### src/rtl/ram_access_ctrl_pkg.sv
`default_nettype none
// ============================================================================
// Module   : ram_access_ctrl_pkg
// Brief    : Shared widths, request record and helpers for ram_access_ctrl.
// Revision : 1.0 - initial release
// ============================================================================
package ram_access_ctrl_pkg;

    localparam int DEFAULT_ADDR_W = 4;
    localparam int DEFAULT_DATA_W = 16;
    localparam int RSP_DEPTH      = 2;
    localparam int RSP_CNT_W      = $clog2(RSP_DEPTH + 1);
    localparam int NUM_CLIENTS    = 2;
    localparam int CLIENT_A       = 0;
    localparam int CLIENT_B       = 1;

    typedef struct packed {
        logic                      we;
        logic [DEFAULT_ADDR_W-1:0] addr;
        logic [DEFAULT_DATA_W-1:0] wdata;
    } req_t;

    // Two writes to one address in the same cycle: port A takes priority.
    function automatic logic write_collision(
        input logic a_valid,
        input req_t a_req,
        input logic b_valid,
        input req_t b_req
    );
        return a_valid && b_valid && a_req.we && b_req.we && (a_req.addr == b_req.addr);
    endfunction

endpackage
`default_nettype wire

### src/rtl/ram_access_ctrl_rsp_fifo.sv
`default_nettype none
// ============================================================================
// Module   : rsp_fifo
// Brief    : Small synchronous FIFO with valid/ready on both sides and an
//            occupancy count; DEPTH must be a power of two.
// Revision : 1.0 - initial release
// ============================================================================
module rsp_fifo
    import ram_access_ctrl_pkg::*;
#(
    parameter int WIDTH = DEFAULT_DATA_W,
    parameter int DEPTH = RSP_DEPTH,
    parameter int CNT_W = $clog2(DEPTH + 1)
) (
    input  logic             clk,
    input  logic             rst_n,
    input  logic             in_valid,
    output logic             in_ready,
    input  logic [WIDTH-1:0] in_data,
    output logic             out_valid,
    input  logic             out_ready,
    output logic [WIDTH-1:0] out_data,
    output logic [CNT_W-1:0] count
);

    localparam int PTR_W = (DEPTH > 1) ? $clog2(DEPTH) : 1;

    logic [WIDTH-1:0] r_mem [DEPTH];
    logic [PTR_W-1:0] r_wr_ptr;
    logic [PTR_W-1:0] r_rd_ptr;
    logic [CNT_W-1:0] r_count;
    logic             w_push;
    logic             w_pop;

    assign in_ready  = (r_count != CNT_W'(DEPTH));
    assign out_valid = (r_count != '0);
    assign out_data  = r_mem[r_rd_ptr];
    assign count     = r_count;
    assign w_push    = in_valid && in_ready;
    assign w_pop     = out_valid && out_ready;

    always_ff @(posedge clk or negedge rst_n) begin
        if (!rst_n) begin
            for (int k = 0; k < DEPTH; k++) begin
                r_mem[k] <= '0;
            end
            r_wr_ptr <= '0;
            r_rd_ptr <= '0;
            r_count  <= '0;
        end else begin
            if (w_push) begin
                r_mem[r_wr_ptr] <= in_data;
                r_wr_ptr        <= r_wr_ptr + PTR_W'(1);
            end
            if (w_pop) begin
                r_rd_ptr <= r_rd_ptr + PTR_W'(1);
            end
            case ({w_push, w_pop})
                2'b10:   r_count <= r_count + CNT_W'(1);
                2'b01:   r_count <= r_count - CNT_W'(1);
                default: r_count <= r_count;
            endcase
        end
    end

endmodule
`default_nettype wire

### src/rtl/ram_access_ctrl.sv
`default_nettype none
// ============================================================================
// Module   : ram_access_ctrl
// Brief    : Two-client request/response controller for a dual-port RAM with
//            registered RAM drive, credit-based read flow control and
//            same-address write arbitration (port A wins).
// Revision : 1.0 - initial release
// ============================================================================
module ram_access_ctrl
    import ram_access_ctrl_pkg::*;
#(
    parameter int ADDR_W = DEFAULT_ADDR_W,
    parameter int DATA_W = DEFAULT_DATA_W
) (
    input  logic              clk,
    input  logic              rst_n,

    input  logic              a_req_valid,
    output logic              a_req_ready,
    input  logic              a_req_we,
    input  logic [ADDR_W-1:0] a_req_addr,
    input  logic [DATA_W-1:0] a_req_wdata,
    output logic              a_rsp_valid,
    input  logic              a_rsp_ready,
    output logic [DATA_W-1:0] a_rsp_rdata,

    input  logic              b_req_valid,
    output logic              b_req_ready,
    input  logic              b_req_we,
    input  logic [ADDR_W-1:0] b_req_addr,
    input  logic [DATA_W-1:0] b_req_wdata,
    output logic              b_rsp_valid,
    input  logic              b_rsp_ready,
    output logic [DATA_W-1:0] b_rsp_rdata,

    output logic              ram_we_a,
    output logic [ADDR_W-1:0] ram_write_addr_a,
    output logic [DATA_W-1:0] ram_write_data_a,
    output logic [ADDR_W-1:0] ram_read_addr_a,
    input  logic [DATA_W-1:0] ram_read_data_a,

    output logic              ram_we_b,
    output logic [ADDR_W-1:0] ram_write_addr_b,
    output logic [DATA_W-1:0] ram_write_data_b,
    output logic [ADDR_W-1:0] ram_read_addr_b,
    input  logic [DATA_W-1:0] ram_read_data_b
);

    req_t                   w_req        [NUM_CLIENTS];
    logic [NUM_CLIENTS-1:0] w_req_valid;
    logic [NUM_CLIENTS-1:0] w_req_ready;
    logic [NUM_CLIENTS-1:0] w_rsp_valid;
    logic [NUM_CLIENTS-1:0] w_rsp_ready;
    logic [NUM_CLIENTS-1:0] w_ram_we;
    logic [DATA_W-1:0]      w_rsp_rdata  [NUM_CLIENTS];
    logic [DATA_W-1:0]      w_ram_rdata  [NUM_CLIENTS];
    logic [DATA_W-1:0]      w_ram_wdata  [NUM_CLIENTS];
    logic [ADDR_W-1:0]      w_ram_waddr  [NUM_CLIENTS];
    logic [ADDR_W-1:0]      w_ram_raddr  [NUM_CLIENTS];
    logic                   w_collision;

    assign w_req[CLIENT_A]       = '{we: a_req_we, addr: a_req_addr, wdata: a_req_wdata};
    assign w_req[CLIENT_B]       = '{we: b_req_we, addr: b_req_addr, wdata: b_req_wdata};
    assign w_req_valid           = {b_req_valid, a_req_valid};
    assign w_rsp_ready           = {b_rsp_ready, a_rsp_ready};
    assign w_ram_rdata[CLIENT_A] = ram_read_data_a;
    assign w_ram_rdata[CLIENT_B] = ram_read_data_b;

    assign w_collision = write_collision(a_req_valid, w_req[CLIENT_A],
                                         b_req_valid, w_req[CLIENT_B]);

    generate
        for (genvar i = 0; i < NUM_CLIENTS; i++) begin : g_client
            logic                 r_ram_we;
            logic [ADDR_W-1:0]    r_waddr;
            logic [DATA_W-1:0]    r_wdata;
            logic [ADDR_W-1:0]    r_raddr;
            logic                 r_inflight;
            logic [RSP_CNT_W-1:0] w_fifo_count;
            logic                 w_fifo_in_ready;
            logic                 w_stall;
            logic                 w_credit_ok;
            logic                 w_accept_wr;
            logic                 w_accept_rd;

            // Only port B yields on a collision; port A is never stalled.
            assign w_stall     = (i == CLIENT_B) && w_collision;
            // Reads reserve a FIFO slot at acceptance, counting the one in flight.
            assign w_credit_ok = (RSP_CNT_W'(r_inflight) + w_fifo_count) < RSP_CNT_W'(RSP_DEPTH);
            assign w_req_ready[i] = rst_n && (w_req[i].we ? !w_stall : w_credit_ok);
            assign w_accept_wr = w_req_valid[i] && w_req_ready[i] && w_req[i].we;
            assign w_accept_rd = w_req_valid[i] && w_req_ready[i] && !w_req[i].we;

            always_ff @(posedge clk or negedge rst_n) begin
                if (!rst_n) begin
                    r_ram_we   <= 1'b0;
                    r_waddr    <= '0;
                    r_wdata    <= '0;
                    r_raddr    <= '0;
                    r_inflight <= 1'b0;
                end else begin
                    r_ram_we   <= w_accept_wr;
                    r_inflight <= w_accept_rd;
                    if (w_accept_wr) begin
                        r_waddr <= w_req[i].addr;
                        r_wdata <= w_req[i].wdata;
                    end
                    if (w_accept_rd) begin
                        r_raddr <= w_req[i].addr;
                    end
                end
            end

            rsp_fifo #(
                .WIDTH (DATA_W),
                .DEPTH (RSP_DEPTH),
                .CNT_W (RSP_CNT_W)
            ) u_rsp_fifo (
                .clk       (clk),
                .rst_n     (rst_n),
                .in_valid  (r_inflight && w_fifo_in_ready),
                .in_ready  (w_fifo_in_ready),
                .in_data   (w_ram_rdata[i]),
                .out_valid (w_rsp_valid[i]),
                .out_ready (w_rsp_ready[i]),
                .out_data  (w_rsp_rdata[i]),
                .count     (w_fifo_count)
            );

            assign w_ram_we[i]    = r_ram_we;
            assign w_ram_waddr[i] = r_waddr;
            assign w_ram_wdata[i] = r_wdata;
            assign w_ram_raddr[i] = r_raddr;
        end
    endgenerate

    assign a_req_ready      = w_req_ready[CLIENT_A];
    assign b_req_ready      = w_req_ready[CLIENT_B];
    assign a_rsp_valid      = w_rsp_valid[CLIENT_A];
    assign b_rsp_valid      = w_rsp_valid[CLIENT_B];
    assign a_rsp_rdata      = w_rsp_rdata[CLIENT_A];
    assign b_rsp_rdata      = w_rsp_rdata[CLIENT_B];
    assign ram_we_a         = w_ram_we[CLIENT_A];
    assign ram_we_b         = w_ram_we[CLIENT_B];
    assign ram_write_addr_a = w_ram_waddr[CLIENT_A];
    assign ram_write_addr_b = w_ram_waddr[CLIENT_B];
    assign ram_write_data_a = w_ram_wdata[CLIENT_A];
    assign ram_write_data_b = w_ram_wdata[CLIENT_B];
    assign ram_read_addr_a  = w_ram_raddr[CLIENT_A];
    assign ram_read_addr_b  = w_ram_raddr[CLIENT_B];

endmodule
`default_nettype wire

### config.mk
export PLATFORM = asap7
export DESIGN_NAME = ram_access_ctrl
export DESIGN_NICKNAME = d
export VERILOG_FILES = /design/src/rtl/ram_access_ctrl_pkg.sv /design/src/rtl/ram_access_ctrl_rsp_fifo.sv /design/src/rtl/ram_access_ctrl.sv
export SDC_FILE = /design/constraint.sdc
export NUM_CORES = 1
export LEC_CHECK = 0
export BUFFER_PORTS_ARGS = -buffer_cell BUFx2_ASAP7_75t_R
export CORE_MARGIN = 1
export CORE_UTILIZATION = 55
export CORNER = BC
export DETAILED_ROUTE_END_ITERATION = 12
export PLACE_DENSITY = 0.82
export SYNTH_ARGS = -nofsm -noshare
export SYNTH_HDL_FRONTEND = slang
export SYNTH_SLANG_ARGS = --single-unit
export TNS_END_PERCENT = 5
### constraint.sdc
# times in ps, capacitances in fF
create_clock -name clk -period 195 [get_ports clk]
set_clock_uncertainty 10 [all_clocks]
set_input_delay 29.25 -clock clk [delete_from_list [all_inputs] [get_ports clk]]
set_output_delay 29.25 -clock clk [all_outputs]
set_load 3 [all_outputs]
### asap7_excerpts/config.mk
# Some lines of asap7/config.mk
# A value set with ?= is a default, which the design's own settings replace.
export DONT_USE_CELLS          = *x1p*_ASAP7* *xp*_ASAP7*
export DONT_USE_CELLS          += SDF* ICG*
export MIN_ROUTING_LAYER       ?= M2
export MIN_CLK_ROUTING_LAYER   ?= M4
export MAX_ROUTING_LAYER       ?= M7
### asap7_excerpts/tech.lef
# Some lines of asap7/lef/asap7_tech_1x_201209.lef
LAYER M2
  TYPE ROUTING ;
  DIRECTION HORIZONTAL ;
  WIDTH 0.018 ;
  PITCH 0.045 0.036 ;
END M2
LAYER M3
  TYPE ROUTING ;
  DIRECTION VERTICAL ;
  PITCH 0.036 ;
  WIDTH 0.018 ;
END M3
LAYER M4
  TYPE ROUTING ;
  DIRECTION HORIZONTAL ;
  PITCH 0.048 ;
  WIDTH 0.024 ;
END M4
LAYER M5
  TYPE ROUTING ;
  DIRECTION VERTICAL ;
  PITCH 0.048 ;
  WIDTH 0.024 ;
END M5
LAYER M6
  TYPE ROUTING ;
  DIRECTION HORIZONTAL ;
  PITCH 0.064 ;
  WIDTH 0.032 ;
END M6
LAYER M7
  TYPE ROUTING ;
  DIRECTION VERTICAL ;
  PITCH 0.064 ;
  WIDTH 0.032 ;
  TYPE ROUTING ;
  DIRECTION VERTICAL ;
END M7
# Some lines of asap7/lef/asap7sc7p5t_28_R_1x_220121a.lef
SITE asap7sc7p5t
  CLASS CORE ;
  SIZE 0.054 BY 0.270 ;
END asap7sc7p5t
### asap7_excerpts/setRC.tcl
# Some lines of asap7/setRC.tcl
# kohm/um and fF/um, for estimates until the routed wires are extracted.
set_layer_rc -layer M2 -resistance 4.62311E-02 -capacitance 1.84542E-01
set_layer_rc -layer M3 -resistance 3.63251E-02 -capacitance 1.53955E-01
set_layer_rc -layer M4 -resistance 2.03083E-02 -capacitance 1.89434E-01
set_layer_rc -layer M5 -resistance 1.93005E-02 -capacitance 1.71593E-01
set_layer_rc -layer M6 -resistance 1.18619E-02 -capacitance 1.76146E-01
set_layer_rc -layer M7 -resistance 1.25311E-02 -capacitance 1.47030E-01
set_wire_rc -signal -resistance 3.23151E-02 -capacitance 1.73323E-01
set_wire_rc -clock -resistance 5.13971E-02 -capacitance 1.44549E-01
### asap7_excerpts/cells.lib
/* An excerpt, not the whole library; the values are those that the flow read. Cells: for some kinds
   of gate, the type with the most total area after synthesis of run 1. Some cells of the worst
   setup path after synthesis of run 1 are included. Some of that path's arcs have their delay
   table, with only the index points near the path's slews and loads. Of an arc's conditions, only
   those that set its delay on the path are kept. Further tables are examples, with their first few
   index points only. All files have the units and conditions of the first. Everything else is left
   out. */
/* asap7/lib/NLDM/asap7sc7p5t_OA_RVT_FF_nldm_211120.lib.gz */
library (asap7sc7p5t_OA_RVT_FF_nldm_211120) {
  delay_model : table_lookup;
  capacitive_load_unit (1,ff);
  leakage_power_unit : "1pW";
  time_unit : "1ps";
  voltage_unit : "1V";
  nom_temperature : 0;
  nom_voltage : 0.77;
  operating_conditions (PVT_0P77V_0C) {
    process : 1;
    temperature : 0;
    voltage : 0.77;
  }
  lu_table_template (delay_template_7x7_x1) {
    variable_1 : input_net_transition;
    variable_2 : total_output_net_capacitance;
  }
  cell (OA211x2_ASAP7_75t_R) {
    area : 0.11664;
    pin (Y) {
      direction : output;
      function : "(A1 * B * C) + (A2 * B * C)";
      timing () {
        related_pin : "B";
        timing_sense : positive_unate;
        timing_type : combinational;
        when : "(A1 * A2 * C)";
        cell_fall (delay_template_7x7_x1) {
          index_1 ("5, 10");
          index_2 ("2.88, 5.76");
          values ( \
            "28.4498, 33.0229", \
            "30.0301, 34.6137" \
          );
        }
      }
    }
    pin (A1) {
      direction : input;
      capacitance : 0.541166;
    }
    pin (A2) {
      direction : input;
      capacitance : 0.570419;
    }
    pin (B) {
      direction : input;
      capacitance : 0.437017;
    }
    pin (C) {
      direction : input;
      capacitance : 0.447261;
    }
  }
  cell (OA21x2_ASAP7_75t_R) {
    area : 0.10206;
    leakage_power () {
      value : 118.393;
    }
    pin (Y) {
      direction : output;
      function : "(A1 * B) + (A2 * B)";
    }
    pin (A1) {
      direction : input;
      capacitance : 0.618357;
    }
    pin (A2) {
      direction : input;
      capacitance : 0.64849;
    }
    pin (B) {
      direction : input;
      capacitance : 0.636321;
    }
  }
}
/* asap7/lib/NLDM/asap7sc7p5t_SIMPLE_RVT_FF_nldm_211120.lib.gz */
library (asap7sc7p5t_SIMPLE_RVT_FF_nldm_250407) {
  lu_table_template (delay_template_7x7) {
    variable_1 : input_net_transition;
    variable_2 : total_output_net_capacitance;
  }
  cell (NAND2x1_ASAP7_75t_R) {
    area : 0.08748;
    cell_leakage_power : 73.0228;
    leakage_power () {
      value : 73.0228;
    }
    pin (Y) {
      direction : output;
      function : "(!A) + (!B)";
    }
    pin (A) {
      direction : input;
      capacitance : 1.07898;
    }
    pin (B) {
      direction : input;
      capacitance : 1.08055;
    }
  }
  cell (OR3x1_ASAP7_75t_R) {
    area : 0.08748;
    pin (Y) {
      direction : output;
      function : "(A) + (B) + (C)";
      timing () {
        related_pin : "C";
        timing_sense : positive_unate;
        timing_type : combinational;
        cell_fall (delay_template_7x7) {
          index_1 ("10, 20, 40");
          index_2 ("0.72, 1.44, 2.88");
          values ( \
            "20.6325, 23.1986, 27.4568", \
            "22.3352, 24.8895, 29.1497", \
            "24.8863, 27.5249, 31.9081" \
          );
        }
      }
    }
    pin (A) {
      direction : input;
      capacitance : 0.653695;
    }
    pin (B) {
      direction : input;
      capacitance : 0.613187;
    }
    pin (C) {
      direction : input;
      capacitance : 0.646268;
    }
  }
  cell (OR5x2_ASAP7_75t_R) {
    area : 0.13122;
    pin (Y) {
      direction : output;
      function : "(A) + (B) + (C) + (D) + (E)";
      timing () {
        related_pin : "C";
        timing_sense : positive_unate;
        timing_type : combinational;
        cell_fall (delay_template_7x7) {
          index_1 ("5, 10, 20");
          index_2 ("1.44, 2.88, 5.76");
          values ( \
            "36.9672, 40.5522, 46.278", \
            "37.9383, 41.5247, 47.2484", \
            "39.7277, 43.3078, 49.0328" \
          );
        }
      }
    }
    pin (A) {
      direction : input;
      capacitance : 0.567263;
    }
    pin (B) {
      direction : input;
      capacitance : 0.522543;
    }
    pin (C) {
      direction : input;
      capacitance : 0.520554;
    }
    pin (D) {
      direction : input;
      capacitance : 0.52043;
    }
    pin (E) {
      direction : input;
      capacitance : 0.562403;
    }
  }
  cell (XOR2x2_ASAP7_75t_R) {
    area : 0.16038;
    pin (Y) {
      direction : output;
      function : "(A * !B) + (!A * B)";
      timing () {
        related_pin : "B";
        timing_sense : negative_unate;
        timing_type : combinational;
        when : "A";
        cell_fall (delay_template_7x7) {
          index_1 ("5, 10");
          index_2 ("1.44, 2.88");
          values ( \
            "19.3111, 21.4655", \
            "20.2357, 22.3915" \
          );
        }
      }
    }
    pin (A) {
      direction : input;
      capacitance : 0.995826;
    }
    pin (B) {
      direction : input;
      capacitance : 1.08174;
    }
  }
}
/* asap7/lib/NLDM/asap7sc7p5t_SEQ_RVT_FF_nldm_220123.lib */
library (asap7sc7p5t_SEQ_RVT_FF_nldm_220123) {
  power_lut_template (passive_power_template_7x1) {
    variable_1 : input_transition_time;
  }
  cell (DFFASRHQNx1_ASAP7_75t_R) {
    area : 0.37908;
    leakage_power () {
      value : 190.671;
    }
    pin (QN) {
      direction : output;
      function : "IQN";
    }
    pin (CLK) {
      direction : input;
      capacitance : 0.503152;
      internal_power () {
        when : "(!D * !RESETN * !SETN * !QN)";
        rise_power (passive_power_template_7x1) {
          index_1 ("5, 10, 20");
          values ( \
            "0.3345, 0.32966, 0.324972" \
          );
        }
      }
    }
    pin (D) {
      direction : input;
      capacitance : 0.623429;
    }
    pin (RESETN) {
      direction : input;
      capacitance : 0.802909;
    }
    pin (SETN) {
      direction : input;
      capacitance : 1.16446;
    }
    ff (IQN,IQNN) {
      clear : "!SETN";
      clocked_on : "CLK";
      next_state : "!D";
      preset : "!RESETN";
    }
  }
}
* Word level (Yosys, flattened, before mapping)
Cells that the tools add are included.
** Operators by class
- $add $sub $neg :: 10
- Muxes and demuxes :: 16
- Order comparisons :: 8
- Equal/unequal tests :: 7
- Reduce and logical (&&, ||, !) cells :: 27
- Bitwise logic cells :: 4
** Operators by type and width (count)
- 16-bit 2-to-1 mux :: 8
- 32-bit bitwise mux :: 2
- 16-bit demux with 1-bit select :: 2
- 1-bit logical AND :: 20
- 2-bit greater-or-equal comparator (second input constant) :: 4
- 1-bit NOT with 2-bit output :: 4
- 2-bit case mux with 2 select lines :: 2
- 2-bit nonzero test :: 4
- 1-bit adder (second input constant) :: 4
- 1-bit by 2-bit adder with 2-bit output :: 2
- 2-bit by 1-bit adder with 2-bit output (second input constant) :: 2
- 2-bit by 1-bit == test with 1-bit output (second input constant) :: 2
- 2-bit == test (second input constant) :: 2
- 4-bit == test :: 1
- 2-bit by 1-bit < comparator with 1-bit output (second input constant) :: 2
- 2-bit < comparator (second input constant) :: 2
- 2-bit inequality test (second input constant) :: 2
- 2-bit by 1-bit subtractor with 2-bit output (second input constant) :: 2
- 1-bit logical NOT :: 3
- 1-bit 2-to-1 mux :: 2
** Word-level totals
- Bits of input ports :: 80
- Bits in registers :: 124
- Logic and storage cells :: 92
- Output and inout bits :: 86

* Depth between registers and ports, before layout
Gate-level depths: netlist of run 1.
- Depth in word-level cells :: 9
- Depth in mapped cells :: 7
- Gate-level depth less buffers :: 4

* Modules after synthesis
From an unflattened synthesis of run 1, not the netlist that was laid out.
** Second synthesis, totals
- Cells, all modules :: 609
- Area total of the unflattened synthesis :: 88.384 um^2
** Modules (own cells, without submodules)
- rsp_fifo :: area each 26.915 um^2, cells each 183, seq. area each 13.647 um^2, instances 2
- ram_access_ctrl :: area each 34.555 um^2, cells each 243, seq. area each 19.712 um^2, instances 1

* Least setup slack after synthesis of run 1
OpenSTA, ideal clock, no wires.
- Path type :: in2out
- Start :: input port b_req_addr[0]
- End :: output port b_req_ready
- Arrival time :: 143.2 ps
- Buffers on the path :: 0
- Path slack :: 12.5 ps
- Stages :: 4
- Required time :: 155.8 ps
- Cells stage by stage :: XOR2x2 OR5x2 OR3x1 OA211x2
** On the way
- Longest elaborated chain between the ends :: 5
** RTL lines
- start: declaration :: line ram_access_ctrl.sv:30 : input logic [ADDR_W-1:0] b_req_addr,
- 4-bit == test :: line ram_access_ctrl_pkg.sv:30 : return a_valid && b_valid && a_req.we && b_req.we && (a_req.addr == b_req.addr);
- 1-bit logical AND :: line ram_access_ctrl_pkg.sv:30
- 1-bit logical NOT :: line ram_access_ctrl.sv:90 : assign w_req_ready[i] = rst_n && (w_req[i].we ? !w_stall : w_credit_ok);
- 1-bit 2-to-1 mux :: line ram_access_ctrl.sv:90
- 1-bit logical AND :: line ram_access_ctrl.sv:90
- end: declaration :: line ram_access_ctrl.sv:28 : output logic b_req_ready,
No other way between the ends.

* Worst setup path in the final report of run 1
- Start :: register g_client[1].u_rsp_fifo.r_rd_ptr
- End :: output port b_rsp_rdata[10]
** On the way
- Longest elaborated chain between the ends :: 4
** RTL lines
- start: declaration :: line ram_access_ctrl_rsp_fifo.sv:30 : logic [PTR_W-1:0] r_rd_ptr;
- start signal: assignment :: line ram_access_ctrl_rsp_fifo.sv:56 : r_rd_ptr <= r_rd_ptr + PTR_W'(1);
- 1-bit NOT with 2-bit output (not written as such) :: line ram_access_ctrl_rsp_fifo.sv:37 : assign out_data = r_mem[r_rd_ptr];
- 16-bit 2-to-1 mux (not written as such) (3 in a row) :: line ram_access_ctrl_rsp_fifo.sv:37
- end: declaration :: line ram_access_ctrl.sv:34 : output logic [DATA_W-1:0] b_rsp_rdata,
No other way between the ends. The select of a mux whose other input is x is not followed.

* Cells and area after synthesis of run 1, for the excerpt's cell types
** Instances and area
- DFFASRHQNx1 :: count 124, area 47.006 um^2
- OA21x2 :: count 65, area 6.634 um^2
- NAND2x1 :: count 70, area 6.124 um^2
- XOR2x2 :: count 5, area 0.802 um^2
- OA211x2 :: count 6, area 0.700 um^2
- OR3x1 :: count 5, area 0.437 um^2
- OR5x2 :: count 1, area 0.131 um^2
- other types (19) :: count 325, area 25.355 um^2
- total :: count 601, area 87.188 um^2

* Cell delays on the worst setup path before layout of run 1
OpenSTA, ideal clock, no wires.
** Launch
- Path type :: in2out
- Arrival at the input port :: 29.2 ps
** Arcs
- XOR2x2 :: pins B to Y, edge in and out rise to fall, input transition 0.0 ps, fanout 1, output load 0.52 fF, arc delay 17.0 ps
- OR5x2 :: pins C to Y, edge in and out fall to fall, input transition 6.3 ps, fanout 4, output load 5.34 fF, arc delay 45.7 ps
- OR3x1 :: pins C to Y, edge in and out fall to fall, input transition 24.6 ps, fanout 1, output load 0.43 fF, arc delay 21.9 ps
- OA211x2 :: pins B to Y, edge in and out fall to fall, input transition 7.3 ps, fanout 1, output load 3.00 fF, arc delay 29.4 ps
** At the end point
- Arrival time :: 143.2 ps
- Required time :: 155.8 ps
- Path slack :: 12.5 ps

==> tab_implementation.tex, run 1 <==
\begin{tabular}{lr}
\hline
Metric & Value \\
\hline
\multicolumn{2}{l}{\textbf{Setup path}} \\
Worst path max stage delay & approximately 46 ps \\
Dominant delay contributor by cell family on the critical path & buffers and inverters \\
Cells along the critical path & BUFx4, NAND2x1, OA21x2, BUFx2 \\
Worst-path maximum fanout & 16 \\
Critical Path Sink Type & output port \\
Reg-to-reg setup timing slack & -3 ps \\
Crit path arrival time & about 190 ps \\
Count of buffer and inverter cells on the critical path & 2 \\
Library cell contributing the largest single delay on the critical path & DFFASRHQNx1\_ASAP7\_75t\_R \\
Kind of critical path & flip-flop to output port \\
Crit path required time & roughly 160 ps \\
Sort of element at the start of the critical path & flip-flop \\
\multicolumn{2}{l}{\textbf{Outcome}} \\
Failing checks & setup timing \\
Status & finished, violations left \\
\multicolumn{2}{l}{\textbf{Layout}} \\
Layout net count & 1199 \\
Diode count & 0 \\
Finished Layout Cells & 1223 \\
Signed area change from the synthesized netlist to the final layout & 47.8\% \\
Fraction of layout instances using a drive strength above 1 & 50.0\% \\
\multicolumn{2}{l}{\textbf{Routing}} \\
Per-cell routed wire length & roughly 1.8 µm \\
DR vias/cell & 6.18 \\
Initial DRT Pass Iterations & 3 \\
Number of vias after detailed routing & roughly 7600 \\
Uppermost metal layer occupied by signal nets & M5 \\
DRC marker count from the first detailed-route iteration & between 100 and 150 \\
Routed Antenna Nets & 0 \\
WL final & 2210 µm \\
Total M3 wirelength after detailed routing & 1200 µm \\
M2 layer wirelength in the final routing & about 640 µm \\
M4 wirelength from detailed routing & 256 µm \\
DRC & 0 \\
\multicolumn{2}{l}{\textbf{Pwr}} \\
Worst IR drop on VDD & $\sim$0.012 V \\
Reported leakage power & 65.0 nW \\
Final total power & approximately 4.8 mW \\
Pwr per Cell Area & between 30000 and 40000 nW/µm² \\
\multicolumn{2}{l}{\textbf{Floorplan}} \\
Number of top-level pins & approximately 170 \\
Starting utilization of the core area & approximately 56\% \\
Width of the die & 14.6 µm \\
Total die area & approximately 210 µm² \\
Core ar. & $\sim$160 µm² \\
Die H & 14.6 µm \\
Row count & between 40 and 50 \\
\multicolumn{2}{l}{\textbf{Global route}} \\
Vias in the first global route & roughly 7500 \\
Remaining global-route overflow & 0 \\
Wire length of the first global-routing pass & between 3000 and 4000 µm \\
Total routing resource utilization after global routing & around an eighth \\
Largest net degree at the start of global routing & 74 \\
\multicolumn{2}{l}{\textbf{CTS}} \\
Clock Root Buffer & BUFx4\_ASAP7\_75t\_R \\
Deepest clock path buffer count & 2 \\
TritonCTS clock tree & built \\
Clock net sink count & roughly 120 \\
Number of CTS-inserted buffers & 17 \\
Deepest level of the CTS H-tree & 4 \\
Clock insertion delay at the later pin of the skew report & 61 ps \\
Clock slew seen by the registers of the worst setup and hold paths & around 12 ps \\
\multicolumn{2}{l}{\textbf{Yosys}} \\
Average footprint of a synthesized cell & $\sim$0.15 µm² \\
Cell area after technology mapping & 87.2 µm² \\
Main synth FF type & DFFASRHQNx1\_ASAP7\_75t\_R \\
Number of instances in the synthesized netlist & roughly 600 \\
Warnings from Yosys & 1 \\
Seq/Total Area, Yosys & 53.9\% \\
FFs w/ async S/R, synth & 100\% \\
Count of distinct cell types in the synthesized netlist & 26 \\
Flip-flop and latch count after synthesis & approximately 120 \\
\multicolumn{2}{l}{\textbf{STA}} \\
Headroom to the max-slew limit & between 60 and 70\% \\
Worst Setup Slack, final & -30.9 ps \\
Final-report max-slew violation count & 0 \\
Final critical delay including setup and external delays & 226 ps \\
Fmax & $\sim$4400 MHz \\
WHS & between 3 and 4 ps \\
Post-route fraction of the period consumed by the critical path & 116\% \\
Worst slew pin tran & roughly 110 ps \\
Final number of hold-violating endpoints & 0 \\
Final-report setup violation count & 43 \\
RSZ-0062 raised after global routing & yes \\
\multicolumn{2}{l}{\textbf{Placement}} \\
Weighted congestion reported at the end of routability-driven placement & 0.558 \\
Final HPWL from detailed placement & between 1000 and 1500 µm \\
Buffers added on ports & 165 \\
Instance count after placement with tap cells included & 972 \\
\multicolumn{2}{l}{\textbf{Flow run}} \\
Total of max-cap violations & 0 \\
\multicolumn{2}{l}{\textbf{Min path}} \\
Path type of the worst min-delay path & input port to flip-flop \\
\hline
\end{tabular}
-- Yosys cell counts, types with 4 or more instances --
master                     n  area [µm²]
XOR2x2_ASAP7_75t_R         5       0.802
BUFx3_ASAP7_75t_R          8       0.700
INVx1_ASAP7_75t_R         96        4.20
DFFASRHQNx1_ASAP7_75t_R  124        47.0
AO211x2_ASAP7_75t_R        4       0.933
AO21x2_ASAP7_75t_R        19        1.94
AND2x2_ASAP7_75t_R        12        1.05
BUFx2_ASAP7_75t_R         23        1.68
OA211x2_ASAP7_75t_R        6       0.700
AO21x1_ASAP7_75t_R        66        5.77
AND3x1_ASAP7_75t_R        26        2.27
OR3x1_ASAP7_75t_R          5       0.437
NAND2x1_ASAP7_75t_R       70        6.12
NOR2x1_ASAP7_75t_R        53        4.64
OA21x2_ASAP7_75t_R        65        6.63
BUFx6f_ASAP7_75t_R         4       0.583
-- through the flow --
step	setup TNS [ps]	util, %	setup WS [ps]	instance area, µm²
floorplan	0	-	12.5	92.6
global placement	-375	68.8	-18.8	107
detailed placement	-436	68.8	-21.9	107
CTS	-814	82.3	-28.8	128
global route	-1115	82.8	-37.0	129
finish	-882	82.8	-30.9	129
-- report_power, final --
group          internal, mW  total (mW)  switching, mW
logic                  1.13        2.11          0.979
registers              1.37        1.64          0.273
clock network         0.680        1.06          0.384
-- worst paths after layout --
| check | startpoint | end | cells past startpoint |
|---|---|---|---|
| worst max-delay path | g_client[1].u_rsp_fifo.r_rd_ptr | b_rsp_rdata[10] | 4 |
| max in group asynchronous | rst_n | g_client[1].u_rsp_fifo.r_mem[27] | 5 |
| worst min register to register | g_client[1].u_rsp_fifo.r_mem[13] | g_client[1].u_rsp_fifo.r_mem[13] | 2 |
| min in group asynchronous | rst_n | ram_write_data_b[0] | 5 |
| worst max register to register | g_client[0].u_rsp_fifo.count[1] | g_client[0].u_rsp_fifo.r_mem[14] | 5 |
| worst min-delay path | b_req_wdata[3] | ram_write_data_b[3] | 5 |
-- layout make-up --
class | instances | area [µm²]
Tap cell | 92 | 2.68
Sequential cell | 124 | 47.0
Inverter | 97 | 4.27
Clock buffer | 27 | 4.83
Clock inverter | 4 | 0.321
Timing Repair Buffer | 413 | 31.6
Multi-Input combinational cell | 342 | 32.8
Tie cell | 124 | 5.42
Fill cell | 525 | 26.7
-- metal layers --
metal / GRT usage, % / vias up
M6: 0 / 0
M4: 4.67 / 124
M1: - / 2797
M7: 0 / -
M5: 4.56 / 0
M3: 28.7 / 605
M2: 23.5 / 4037
-- layout by cell type, fill, tap and decap left out, drive strengths merged --
| cell type | count |
|---|---|
| OAI21 | 2 |
| OR3 | 5 |
| DFFASRHQN | 124 |
| OA211 | 6 |
| AND2 | 12 |
| BUF | 440 |
| AO211 | 4 |
| OA21 | 65 |
| AND3 | 26 |
| AO32 | 1 |
| OR5 | 1 |
| XOR2 | 6 |
| INV | 101 |
| XNOR2 | 2 |
| OR2 | 3 |
| AO21 | 85 |
| NAND2 | 71 |
| TIEHI | 124 |
| NOR2 | 53 |
-- kinds of logic after synthesis --
group | count (synthesis) | synth area share (%)
compound gates | 163 | 18.7
xor+xnor | 8 | 1.49
buf+inv | 134 | 8.55
flops | 124 | 53.9
other cells | 1 | 0.0502
simple gates | 171 | 17.3
-- registers in the layout (all words and copies together) (netlist names), 2 cells and up --
register and count:
ram_write_addr_b 4, g_client.u_rsp_fifo.r_rd_ptr 2, ram_write_addr_a 4, ram_write_data_a 16, ram_read_addr_a 4, g_client.u_rsp_fifo.r_wr_ptr 2
ram_write_data_b 16, g_client.r_inflight 2, ram_read_addr_b 4, g_client.u_rsp_fifo.count 4, g_client.u_rsp_fifo.r_mem 64
-- worst min-delay path, cell delays in order --
cell and delay (ps):
BUFx2_ASAP7_75t_R 10, BUFx2_ASAP7_75t_R 12, BUFx2_ASAP7_75t_R 12, AND3x1_ASAP7_75t_R 10, AO21x2_ASAP7_75t_R 14
-- repair_timing --
item	CTS	global route
gates resized for setup	11	4
endpoints found under the setup margin	36	50
hold endpoints to repair	131	5
pin swaps	2	4
hold buffers	205	7
setup buffers	6	1
cloned	0	1
Note: power is estimated with default switching activity, not from simulation.
==> inputs of run 2 (changes only) <==
Settings changed: PLACE_DENSITY 0.82 to 0.78, SETUP_SLACK_MARGIN set to 2.0.
==> tab_implementation.tex, run 2 (synthesis gave the netlist of run 1 again) <==
\begin{tabular}{lr}
\hline
Metric & Value \\
\hline
\multicolumn{2}{l}{\textbf{Outcome}} \\
Status & finished, violations left \\
Failing checks & setup timing \\
\multicolumn{2}{l}{\textbf{CTS}} \\
Clock insertion delay at the later pin of the skew report & 61 ps (about the same) \\
Deepest clock path buffer count & 2 (unchanged) \\
Clock slew seen by the registers of the worst setup and hold paths & 11 ps (about the same) \\
Clock Root Buffer & BUFx4\_ASAP7\_75t\_R \\
TritonCTS clock tree & built \\
Deepest level of the CTS H-tree & 4 (unchanged) \\
Clock net sink count & 124 (unchanged) \\
Number of CTS-inserted buffers & 17 (unchanged) \\
\multicolumn{2}{l}{\textbf{Layout}} \\
Fraction of layout instances using a drive strength above 1 & 50.6\% (+0.57 points) \\
Layout net count & 1205 (+0.50\%) \\
Leading cell types in the layout, fill and taps excluded & BUFx2\_ASAP7\_75t\_R (379), DFFASRHQNx1\_ASAP7\_75t\_R (124), TIEHIx1\_ASAP7\_75t\_R (124) \\
Register with the most flip-flops & g\_client.u\_rsp\_fifo.r\_mem \\
Diode count & 0 (unchanged) \\
Most common library cell in the layout ignoring fill and taps & BUFx2\_ASAP7\_75t\_R \\
Final non-filler cell area & 130 µm² (+0.84\%) \\
Signed area change from the synthesized netlist to the final layout & 49.1\% \\
Flip-flop count of the largest register after layout & 64 (unchanged) \\
\multicolumn{2}{l}{\textbf{Pwr}} \\
Switching pwr & 1.67 mW (+2.2\%) \\
Reported leakage power & 66.1 nW (+1.7\%) \\
Final total power & 4.92 mW (+2.2\%) \\
P\_int & 3.25 mW (+2.2\%) \\
Switching part of the total power & 34.0\% (about the same) \\
Worst IR drop on VDD & 0.0113 V (-1.6\%) \\
Comb power frac & 43.9\% (about the same) \\
Pwr per Cell Area & 37900 nW/µm² (+1.4\%) \\
Clock Power Share & 22.8\% (+0.7 points) \\
Sequential fraction of design power & 33.3\% (-0.8 points) \\
\multicolumn{2}{l}{\textbf{Floorplan}} \\
Die H & 14.6 µm (unchanged) \\
Width of the die & 14.6 µm (unchanged) \\
Number of top-level pins & 166 (unchanged) \\
Total die area & 213 µm² (unchanged) \\
Starting utilization of the core area & 56.0\% (unchanged) \\
Row count & 46 (unchanged) \\
Core ar. & 156 µm² (unchanged) \\
\multicolumn{2}{l}{\textbf{STA}} \\
Post-route fraction of the period consumed by the critical path & 116\% (about the same) \\
RSZ-0062 raised after global routing & yes \\
Final-report max-slew violation count & 0 (unchanged) \\
Final critical delay including setup and external delays & 226 ps (-0.200 ps) \\
WHS & 3.57 ps (+0.243 ps) \\
Fmax & 4430 MHz (about the same) \\
Final-report setup violation count & 36 (-16\%) \\
Final number of hold-violating endpoints & 0 (unchanged) \\
Worst Setup Slack, final & -30.7 ps (+0.200 ps) \\
Headroom to the max-slew limit & 50.2\% (-14 points) \\
Worst slew pin tran & 159 ps (+45.1 ps) \\
\multicolumn{2}{l}{\textbf{Setup path}} \\
Critical Path Sink Type & output port \\
Worst path max stage delay & 49 ps (+3 ps) \\
Crit path arrival time & 186 ps (about the same) \\
Crit path required time & 156 ps (about the same) \\
Sort of element at the start of the critical path & flip-flop \\
Cells along the critical path & OR3x1, NAND2x1, OA211x2, BUFx6f \\
Library cell contributing the largest single delay on the critical path & DFFASRHQNx1\_ASAP7\_75t\_R \\
Worst-path maximum fanout & 3 (-13) \\
Kind of critical path & flip-flop to output port \\
\multicolumn{2}{l}{\textbf{Global route}} \\
Wire length of the first global-routing pass & 3470 µm (+0.26\%) \\
Remaining global-route overflow & 0 (unchanged) \\
M2 track utilization from global routing & 23.9\% (+0.46 points) \\
M3 Usage GRT & 28.9\% (+0.19 points) \\
M4 routing resource usage after global routing & 4.66\% (-0.019 points) \\
Vias in the first global route & 7369 (-1.7\%) \\
Largest net degree at the start of global routing & 63 (-15\%) \\
Total routing resource utilization after global routing & 12.7\% (+0.10 points) \\
GRT Max-Usage Layer & M3 \\
\multicolumn{2}{l}{\textbf{Routing}} \\
DRC marker count from the first detailed-route iteration & 139 (+31\%) \\
WL final & 2200 µm (-0.23\%) \\
DR vias/cell & 6.14 (-0.67\%) \\
Initial DRT Pass Iterations & 4 (+1) \\
Per-cell routed wire length & 1.79 µm (-0.79\%) \\
Number of vias after detailed routing & 7555 (-0.11\%) \\
Routed Antenna Nets & 0 (unchanged) \\
DRC & 0 (unchanged) \\
\multicolumn{2}{l}{\textbf{Placement}} \\
Buffers added on ports & 165 (unchanged) \\
Cell area reported after detailed placement & 107 µm² (about the same) \\
Weighted congestion reported at the end of routability-driven placement & 0.541 (-3.1\%) \\
Final HPWL from detailed placement & 1240 µm (-1.9\%) \\
\multicolumn{2}{l}{\textbf{Min path}} \\
Path type of the worst min-delay path & input port to flip-flop \\
\multicolumn{2}{l}{\textbf{Flow run}} \\
Total of max-cap violations & 0 (unchanged) \\
\hline
\end{tabular}
==> run 2: path summary, 6_finish.rpt <==
check	from	to	slack [ps]	depth (start not counted)
setup / recovery	g_client[1].u_rsp_fifo.count[0]	b_req_ready	-31	4
hold / removal	b_req_wdata[15]	ram_write_data_b[15]	4	5
setup reg to reg	g_client[0].u_rsp_fifo.count[1]	g_client[0].u_rsp_fifo.r_mem[21]	3	6
hold reg to reg	g_client[1].u_rsp_fifo.r_mem[0]	g_client[1].u_rsp_fifo.r_mem[0]	39	2
max in group asynchronous	rst_n	g_client[0].u_rsp_fifo.r_mem[20]	112	4
min in group asynchronous	rst_n	ram_write_data_b[13]	11	4
==> run 2: cell type report <==
| class | instances | area [µm²] |
|---|---|---|
| Fill cell | 618 | 25.6 |
| Clock inverter | 7 | 0.583 |
| Tie cell | 124 | 5.42 |
| Clock buffer | 25 | 4.86 |
| Multi-Input combinational cell | 342 | 32.9 |
| Sequential cell | 124 | 47.0 |
| Inverter | 97 | 4.30 |
| Tap cell | 92 | 2.68 |
| Timing Repair Buffer | 419 | 32.3 |
==> run 2: layer usage <==
layer,vias up,routed length [µm]
M1,2811,-
M6,0,0
M5,0,100
M3,653,1200
M2,3968,623
M7,-,0
M4,123,274
==> run 2: metrics by stage <==
step	setup TNS, ps	worst slack (ps)	instances	util [%]
after floorplan	0	12.5	724	-
after global placement	-400	-19.8	971	68.8
after detailed placement	-428	-21.4	971	68.8
after CTS	-826	-30.6	1214	82.5
after global routing	-1055	-38.1	1230	83.5
final	-831	-30.7	1230	83.5
==> run 2: critical path: cells and delay by family, from the launching register on <==
| family | cells | cell delay (ps) |
|---|---|---|
| flip-flops | 1 | 49 |
| buffers and inverters | 1 | 13 |
| AND/OR/NAND/NOR | 2 | 40 |
| AO/OA/AOI/OAI | 1 | 22 |
==> run 2: power by group through the flow <==
stage / Clock (mW) / Sequential, mW / Combinational (mW)
4_1_cts: 1.12 / 1.63 / 2.10
3_5_place_dp: 0 / 1.65 / 1.90
5_1_grt: 1.15 / 1.66 / 2.25
3_3_place_gp: 0 / 1.64 / 1.88
2_1_floorplan: 0 / 1.61 / 1.47
6_report: 1.12 / 1.64 / 2.16
==> run 2: timing repair <==
item | 4_1_cts | 5_1_grt
resized for setup | 13 | 11
setup buffers | 8 | 0
gates cloned | 0 | 0
pin swaps | 4 | 4
hold endpoints to repair | 160 | 16
hold buffers | 203 | 16
endpoints found under the setup margin | 36 | 81
